`config.mk`:
```
export PLATFORM = asap7
export DESIGN_NAME = mips_prog_loader
export DESIGN_NICKNAME = d
export VERILOG_FILES = /design/src/rtl/mips_prog_loader.sv
export SDC_FILE = /design/constraint.sdc
export NUM_CORES = 1
export LEC_CHECK = 0
export BUFFER_PORTS_ARGS = -buffer_cell BUFx4_ASAP7_75t_R
export CAP_MARGIN = 15
export CORE_MARGIN = 1
export CORE_UTILIZATION = 35
export CORNER = BC
export CTS_CLUSTER_DIAMETER = 30
export DETAILED_ROUTE_END_ITERATION = 10
export PLACE_DENSITY = 0.53
export SYNTH_ARGS = -nofsm -noshare
export SYNTH_HDL_FRONTEND = slang
export SYNTH_SLANG_ARGS = --single-unit
```
`constraint.sdc`:
```
# times in ps, capacitances in fF
create_clock -name clk1 -period 570 [get_ports clk1]
set_clock_uncertainty 20 [all_clocks]
set_input_delay 171 -clock clk1 [delete_from_list [all_inputs] [get_ports clk1]]
set_output_delay 171 -clock clk1 [all_outputs]
set_load 3 [all_outputs]
```
`src/rtl/mips_prog_loader.sv`:
```
// Boot-time loader: assembles a big-endian byte stream into 32-bit words, writes the
// instruction image into the core memory, verifies a trailing checksum, then releases the core.
module mips_prog_loader #(
    parameter int unsigned ADDR_W = 10,
    parameter int unsigned DEPTH  = 1024,
    parameter int unsigned BASE   = 0
) (
    input  logic              clk1,
    input  logic              rst_n,
    input  logic              s_valid,
    input  logic [7:0]        s_data,
    output logic              s_ready,
    output logic              mem_we,
    output logic [ADDR_W-1:0] mem_addr,
    output logic [31:0]       mem_wdata,
    output logic              core_run,
    output logic              load_err,
    output logic [ADDR_W:0]   words_loaded,
    input  logic              restart
);

    typedef enum logic [2:0] {
        ST_HDR,
        ST_LOAD,
        ST_CSUM,
        ST_DONE,
        ST_ERR
    } state_e;

    localparam logic [31:0]       MAX_N  = 32'(DEPTH - BASE);
    localparam logic [ADDR_W-1:0] BASE_A = ADDR_W'(BASE);

    state_e              state_q, state_d;
    logic [1:0]          bcnt_q, bcnt_d;
    logic [23:0]         shift_q, shift_d;
    logic [ADDR_W:0]     n_q, n_d;
    logic [ADDR_W:0]     idx_q, idx_d;
    logic [31:0]         sum_q, sum_d;
    logic                mem_we_q, mem_we_d;
    logic [ADDR_W-1:0]   mem_addr_q, mem_addr_d;
    logic [31:0]         mem_wdata_q, mem_wdata_d;
    logic [ADDR_W:0]     wl_q, wl_d;

    logic                accept;
    logic                word_done;
    logic [31:0]         word;

    // Ready is forced low while reset is held so no byte can slip in during reset.
    assign s_ready   = rst_n & ((state_q == ST_HDR) | (state_q == ST_LOAD) | (state_q == ST_CSUM));
    assign accept    = s_valid & s_ready;
    assign word_done = accept & (bcnt_q == 2'd3);
    assign word      = {shift_q, s_data};

    assign mem_we       = mem_we_q;
    assign mem_addr     = mem_addr_q;
    assign mem_wdata    = mem_wdata_q;
    assign core_run     = (state_q == ST_DONE);
    assign load_err     = (state_q == ST_ERR);
    assign words_loaded = wl_q;

    always_comb begin
        state_d     = state_q;
        bcnt_d      = bcnt_q;
        shift_d     = shift_q;
        n_d         = n_q;
        idx_d       = idx_q;
        sum_d       = sum_q;
        mem_we_d    = 1'b0;
        mem_addr_d  = mem_addr_q;
        mem_wdata_d = mem_wdata_q;
        wl_d        = wl_q;

        if (accept) begin
            bcnt_d = bcnt_q + 2'd1;
            if (bcnt_q != 2'd3) begin
                shift_d = {shift_q[15:0], s_data};
            end
        end

        if (word_done) begin
            case (state_q)
                ST_HDR: begin
                    idx_d = '0;
                    if (word == 32'd0) begin
                        state_d = ST_CSUM;
                    end else if (word > MAX_N) begin
                        state_d = ST_ERR;
                    end else begin
                        n_d     = word[ADDR_W:0];
                        state_d = ST_LOAD;
                    end
                end
                ST_LOAD: begin
                    mem_we_d    = 1'b1;
                    mem_addr_d  = BASE_A + idx_q[ADDR_W-1:0];
                    mem_wdata_d = word;
                    sum_d       = sum_q + word;
                    wl_d        = idx_q + 1'b1;
                    idx_d       = idx_q + 1'b1;
                    if (idx_q == n_q - 1'b1) begin
                        state_d = ST_CSUM;
                    end
                end
                ST_CSUM: begin
                    state_d = (word == sum_q) ? ST_DONE : ST_ERR;
                end
                default: ;
            endcase
        end

        if (restart && ((state_q == ST_DONE) || (state_q == ST_ERR))) begin
            state_d = ST_HDR;
            wl_d    = '0;
            sum_d   = '0;
            idx_d   = '0;
            bcnt_d  = '0;
        end
    end

    always_ff @(posedge clk1 or negedge rst_n) begin
        if (!rst_n) begin
            state_q     <= ST_HDR;
            bcnt_q      <= '0;
            shift_q     <= '0;
            n_q         <= '0;
            idx_q       <= '0;
            sum_q       <= '0;
            mem_we_q    <= 1'b0;
            mem_addr_q  <= '0;
            mem_wdata_q <= '0;
            wl_q        <= '0;
        end else begin
            state_q     <= state_d;
            bcnt_q      <= bcnt_d;
            shift_q     <= shift_d;
            n_q         <= n_d;
            idx_q       <= idx_d;
            sum_q       <= sum_d;
            mem_we_q    <= mem_we_d;
            mem_addr_q  <= mem_addr_d;
            mem_wdata_q <= mem_wdata_d;
            wl_q        <= wl_d;
        end
    end

endmodule
```
After elaboration in Yosys (flattened, before gate mapping). Cells that the tools add are included.

Word-level logic and storage cells: 66. Register bits: 137. Input bits: 12. Output and inout port bits: 57.

Equal/unequal tests: 9. Add/sub/neg operators: 4. Reduce and logical (&&, ||, !) cells: 15. Magnitude comparators: 1. Multiplexer cells: 20. Bitwise gates (word level): 7.

Operators by type and width (count): two-way mux 32 bit (3); two-way mux 11 bit (5); adder 32 bit (1); == test 32 bit (1); greater-than comparator 32 x 11 -> 1 bit, second input constant (1); logical NOT 32 bit (1); one-hot mux 11 bit (2 select lines) (1); two-way mux 3 bit (6); adder 11 x 1 -> 11 bit, second input constant (1); == test 11 bit (1); subtractor 11 x 1 -> 11 bit, second input constant (1); one-hot mux 3 bit (3 select lines) (1); AND reduction 2 bit (4); == test 3 x 2 -> 1 bit, second input constant (2); nonzero test 2 bit (3); two-way mux 2 bit (2); AND reduction 4 bit (1); nonzero test 4 bit (1); AND 1 bit (3); == test 3 x 1 -> 1 bit, second input constant (1); == test 3 bit, second input constant (1); logical NOT 3 bit (1); inequality test 3 x 1 -> 1 bit, second input constant (1); AND reduction 3 bit (1); other kinds (9) (12).

Logic depth before layout (Yosys ltp).
Word-level depth: 8. Depth in mapped cells: 14. Gate-level depth less buffers: 12.

Least setup slack after synthesis. OpenSTA, ideal clock, no wires.

Path kind: input -> register. Start point: in s_data[0]. End point: reg sum_q[14]. Buffers on the path: 1. Arrival time: 381.7 ps. Data required time: 535.3 ps. Setup time: 14.7 ps. Path slack: 153.6 ps. Cell stages on the path: 12. Path through: AND2x2 -> FAx1 -> INVx1 -> MAJx2 -> AO211x2 -> AND3x1 -> AO221x1 -> BUFx3 -> AO21x2 -> XOR2x2 -> AO21x1 -> OA21x2.

Longest elaborated chain between the ends: 4.

RTL lines: from (decl) (RTL line 11) `input logic [7:0] s_data,`; adder 32 bit (RTL line 97) `sum_d = sum_q + word;`; two-way mux 32 bit (RTL line 81) `case (state_q)`; two-way mux 32 bit (RTL line 80) `if (word_done) begin`; two-way mux 32 bit (RTL line 111) `if (restart && ((state_q == ST_DONE) || (state_q == ST_ERR))) begin`; to (signal assigned) (RTL line 138) `sum_q <= sum_d;`; to (decl) (RTL line 38) `logic [31:0] sum_q, sum_d;`.

Every way passes these cells. The select of a mux whose other input is x is not followed. A chain may end at the register's enable or synchronous reset.

Final worst setup path.
Start point: in rst_n. End point: reg sum_q[0].

Longest elaborated chain between the ends: 5.

RTL lines: from (decl) (RTL line 9) `input logic rst_n,`; AND 1 bit (RTL line 49) `assign s_ready = rst_n & ((state_q == ST_HDR) | (state_q == ST_LOAD) | (state_q == ST_CSUM));`; AND 1 bit (RTL line 50) `assign accept = s_valid & s_ready;`; AND 1 bit (RTL line 51) `assign word_done = accept & (bcnt_q == 2'd3);`; nonzero test 2 bit (no line); AND reduction 2 bit (no line).

Every way passes these cells.

==> results.env <==
DIE_Y_UM=22.0
SYNTH_CELL_TYPES=51
FIRST_GLOBAL_VIAS=8416
YOSYS.AREA.TOP_TYPE_SHARE_PCT=37.2
SYNTH_TOP_FLOP_CELL='DFFASRHQNx1_ASAP7_75t_R'
SWITCHING_SHARE_PCT=42.5
PLACEMENT.IO_BUFFERS=68
AVGROUTEDWIREPERCELL_UM=2.37
ROW_COUNT=73
M2_LENGTH_MM=1.39
SYNTH_COMPOUND_AREA_SHARE_PCT=21.8
P_SEQ_SHARE_PCT=29.6
DRT-VIAS-PER-INSTANCE=7.32
GLOBALROUTEOVERFLOWTOTAL=0
PLACE.DETAILED.HPWL_MM=2.27
DETAIL_ROUTE.FIRST_PASS.ITERATIONS=3
SYNTH_COMB_AREA_LEADER='simple AND/OR/NAND/NOR gates'
DRIVE_ABOVE_1_SHARE_PCT=33.9
YS_ASYNC_SR_FRACTION_PCT=100
FIN_NETS=1186
ANTENNA-DIODE-COUNT=0
MIN-DELAY-PATH-CLASS='reg -> reg'
CHIPWIDTH_UM=22.0
ROUTE.M4.WL_UM=186
FINALSETUPVIOLCOUNT=0
DIE-AREA_SQ_UM=482
DR.FIRST_ITER.DRC_COUNT=189
TIMING.CRITICAL_PATH.SLOWEST_CELL_DELAY_PS=57
SETUP_BUFFERS_AFTER_CTS=0
SLEW_HEADROOM_PCT=35.8
FINAL-HOLD-VIOLATION-COUNT=0
CP_DATA_REQUIRED_TIME_PS=597
DETAIL_ROUTE.DRC_VIOLATIONS=0
CRITICAL_PATH.STARTPOINT_TYPE='input port'
FINAL_SLEW_VIOL_COUNT=0
WORST_PATH_MAX_DELAY_CELL='OR2x2_ASAP7_75t_R'
CTS_TREE='done'
CTS_HTREE_LEVELS=4
ARITHMETIC_CELL_SHARE_OF_THE_SYNTHESIZED_AREA_COUNTING_FULL_ADDERS_HALF_ADDERS_AND_MAJORITY_GATES_PCT=2.50
MIN_PERIOD_OVER_PERIOD_PCT=78.9
YOSYS.AREA.TOP_TYPE='DFFASRHQNx1_ASAP7_75t_R'
ROUTED_WL_MM=3.15
WORST_HOLD_SLACK_PS=19.9
CTS_INSERTED_BUFFERS=17
CTS-HOLD-FIX-BUFFERS=0
POWER.LEAKAGE_uW=0.0877
SYNTHESIS.AREA_SQ_UM=140
POST_SYNTH_AND_OR_NAND_NOR_AREA_FRACTION_PCT=22.0
ROUTABILITYCONGESTION=0.572
TOTAL_SWITCHING_POWER_uW=1100
LAYOUT_MIN_CYCLE_TIME_PS=449
CLOCKROOTBUFFER='BUFx4_ASAP7_75t_R'
YS_WARN_COUNT=1
COMB_POWER_SHARE_PCT=56.2
YOSYSSEQAREASHARE_PCT=37.2
SYNTHESIS_TO_LAYOUT_AREA_GROWTH_PCT=12.0
END_KIND='register'
NETLIST_INSTANCES=1014
DETAILROUTE.WIRELENGTH.M3_MM=1.51
ANTENNA_VIOLATING_NETS_POST_ROUTE=0
WORSTSETUPPATHTYPE='in -> reg'
RSZ_0062_RAISED_AFTER_GLOBAL_ROUTING='false'
MAX_CAP_VIOLATIONS=0
BOUNDARYPINS=69
CRIT_PATH_CELL_TRACE='BUFx4, OA211x2, NAND2x2, NOR3x2, INVx2, OR3x2, INVx4, OR2x2, OA21x2, NOR2x1, AO21x1'
CTS.SINK_COUNT=137
OUTCOME='finished, final reports clean'
FMAX_MHz=2220
SYN_AREA_PER_CELL_SQ_UM=0.138
PEAKVDDDROP_mV=3.39
MAXIMUM_NUMBER_OF_PINS_ON_ONE_NET_BEFORE_GLOBAL_ROUTE_REPAIR=84
POWERDENSITY_nW_PER_UM2=16500
WORST_EP_ARRIVAL_TIME_PS=476
START_UTIL_PCT=35.5
CP_TOP_FAMILY='simple AND/OR/NAND/NOR gates'
PATH_MAX_FANOUT=51
GLOBALROUTETOTALUTIL_PCT=7.96
CTS.REPAIR.RESIZED=0
WORSTSKEWPAIRLATENCY_PS=65
WORST_PIN_SLEW_PS=205
POWER.SHARE.CLOCK_PCT=14.2
POWER.INTERNAL_uW=1490
PATH_CLK_SLEW_PS=12
VIA_COUNT=9745
SYNTHESIZED_AREA_FRACTION_OCCUPIED_BY_XOR_AND_XNOR_CELLS_PCT=8.63
GRT_FIRST_PASS_WIRELENGTH_MM=4.79
FILLERS=2001
SYNTH_AREA_LEADERS='DFFASRHQNx1_ASAP7_75t_R (37%), OA21x2_ASAP7_75t_R (5.6%), AO21x1_ASAP7_75t_R (5.0%)'
BUF_INV_ON_CP=3
FINAL.SETUP.TNS_PS=0
CORE_AREA_SQ_UM=393
SYNTH-SEQ-CELLS=137
CTS-ROOT-TO-SINK-BUFFERS=2
==> area by class of cell <==
type                            instances  area [sq um]  area share (%)
Sequential cell                       137          51.9            33.2
Timing Repair Buffer                   73          7.49            4.80
Clock buffer                           24          4.24            2.72
Clock inverter                          8         0.933           0.597
Tie cell                              137          5.99            3.84
Inverter                              106          4.69            3.01
Tap cell                              146          4.26            2.73
Multi-Input combinational cell        701          76.7            49.1
==> logic make-up (layout without fill, tap and decap cells) <==
family | after synthesis | after routing
compound gates | 274 | 274
xor+xnor | 75 | 75
fa+ha+maj | 26 | 26
buf+inv | 175 | 211
flops | 137 | 137
other cells | 1 | 137
simple gates | 326 | 326
==> worst register-to-register path: stages (launching register included) <==
cell and delay [ps]:
DFFASRHQNx1_ASAP7_75t_R 60, OA211x2_ASAP7_75t_R 33, NAND2x2_ASAP7_75t_R 12, NOR3x2_ASAP7_75t_R 16, INVx2_ASAP7_75t_R 11, OR3x2_ASAP7_75t_R 53, INVx4_ASAP7_75t_R 51, BUFx6f_ASAP7_75t_R 41
NAND2x1_ASAP7_75t_R 45, AO21x1_ASAP7_75t_R 25, OAI21x1_ASAP7_75t_R 6
==> synthesized netlist by cell type, types with 5 or more instances <==
master	instances
AO32x1_ASAP7_75t_R	6
AOI21x1_ASAP7_75t_R	19
BUFx6f_ASAP7_75t_R	8
OR2x2_ASAP7_75t_R	21
AND4x1_ASAP7_75t_R	19
AND3x1_ASAP7_75t_R	42
AND5x1_ASAP7_75t_R	5
XOR2x2_ASAP7_75t_R	37
OR4x1_ASAP7_75t_R	9
AO22x1_ASAP7_75t_R	5
NOR2x1_ASAP7_75t_R	44
XNOR2x2_ASAP7_75t_R	37
OR3x1_ASAP7_75t_R	25
INVx1_ASAP7_75t_R	104
OA211x2_ASAP7_75t_R	13
NAND3x1_ASAP7_75t_R	6
OAI22x1_ASAP7_75t_R	6
NAND2x1_ASAP7_75t_R	74
BUFx2_ASAP7_75t_R	37
BUFx3_ASAP7_75t_R	22
OAI21x1_ASAP7_75t_R	44
AOI211x1_ASAP7_75t_R	6
OA21x2_ASAP7_75t_R	76
AND2x2_ASAP7_75t_R	60
MAJx2_ASAP7_75t_R	25
DFFASRHQNx1_ASAP7_75t_R	137
AO21x1_ASAP7_75t_R	79
==> power groups by stage <==
stage | clock (uW) | combinational (uW) | sequential, uW
after detailed placement | 0 | 1450 | 773
final | 368 | 1450 | 765
after floorplan | 0 | 1370 | 634
after CTS | 374 | 1450 | 766
after global placement | 0 | 1450 | 773
after global routing | 386 | 1510 | 780
==> layout by cell type, fill, tap and decap left out, types with 24 or more instances in the layout <==
cell                     count
OAI21x1_ASAP7_75t_R         44
AND3x1_ASAP7_75t_R          42
INVx1_ASAP7_75t_R          104
AO21x1_ASAP7_75t_R          79
TIEHIx1_ASAP7_75t_R        137
DFFASRHQNx1_ASAP7_75t_R    137
XOR2x2_ASAP7_75t_R          37
BUFx4_ASAP7_75t_R           69
AND2x2_ASAP7_75t_R          60
XNOR2x2_ASAP7_75t_R         37
MAJx2_ASAP7_75t_R           25
OR3x1_ASAP7_75t_R           24
OA21x2_ASAP7_75t_R          76
NOR2x1_ASAP7_75t_R          44
NAND2x1_ASAP7_75t_R         74
==> stage by stage <==
stage	cells	instance area, sq um	utilization [%]	setup WS (ps)	power, uW
2_1_floorplan	1150	145	-	154	2000
3_3_place_gp	1300	151	38.5	63.8	2220
3_5_place_dp	1300	151	38.5	55.0	2220
4_1_cts	1332	156	39.8	121	2590
5_1_grt	1332	156	39.8	117	2680
6_report	1332	156	39.8	121	2580
==> per-layer routing <==
layer	up-vias	share of wire [%]	track usage (%)
M1	3588	-	-
M2	5666	44	20.0
M3	417	48	15.1
M4	74	5.9	2.06
M5	0	2.2	1.74
M6	0	0	0
M7	-	0	0
==> final timing paths <==
path	startpoint	end	slack, ps	cells past startpoint
setup / recovery	rst_n	sum_q[0]	121	11
hold / removal	mem_addr[2]	mem_addr[2]	20	1
setup reg to reg	state_q[0]	idx_q[1]	180	10
hold reg to reg	mem_addr[2]	mem_addr[2]	20	1
max in group asynchronous	rst_n	shift_q[6]	316	3
min in group asynchronous	rst_n	idx_q[7]	102	2
==> flip-flops by register name, indices dropped and copies added, names as in the netlist <==
register      count
bcnt_q            2
idx_q            11
mem_addr         10
mem_wdata        32
mem_we            1
n_q              11
shift_q          24
state_q           3
sum_q            32
words_loaded     11
No activity file was read; power rests on OpenSTA's default activity.
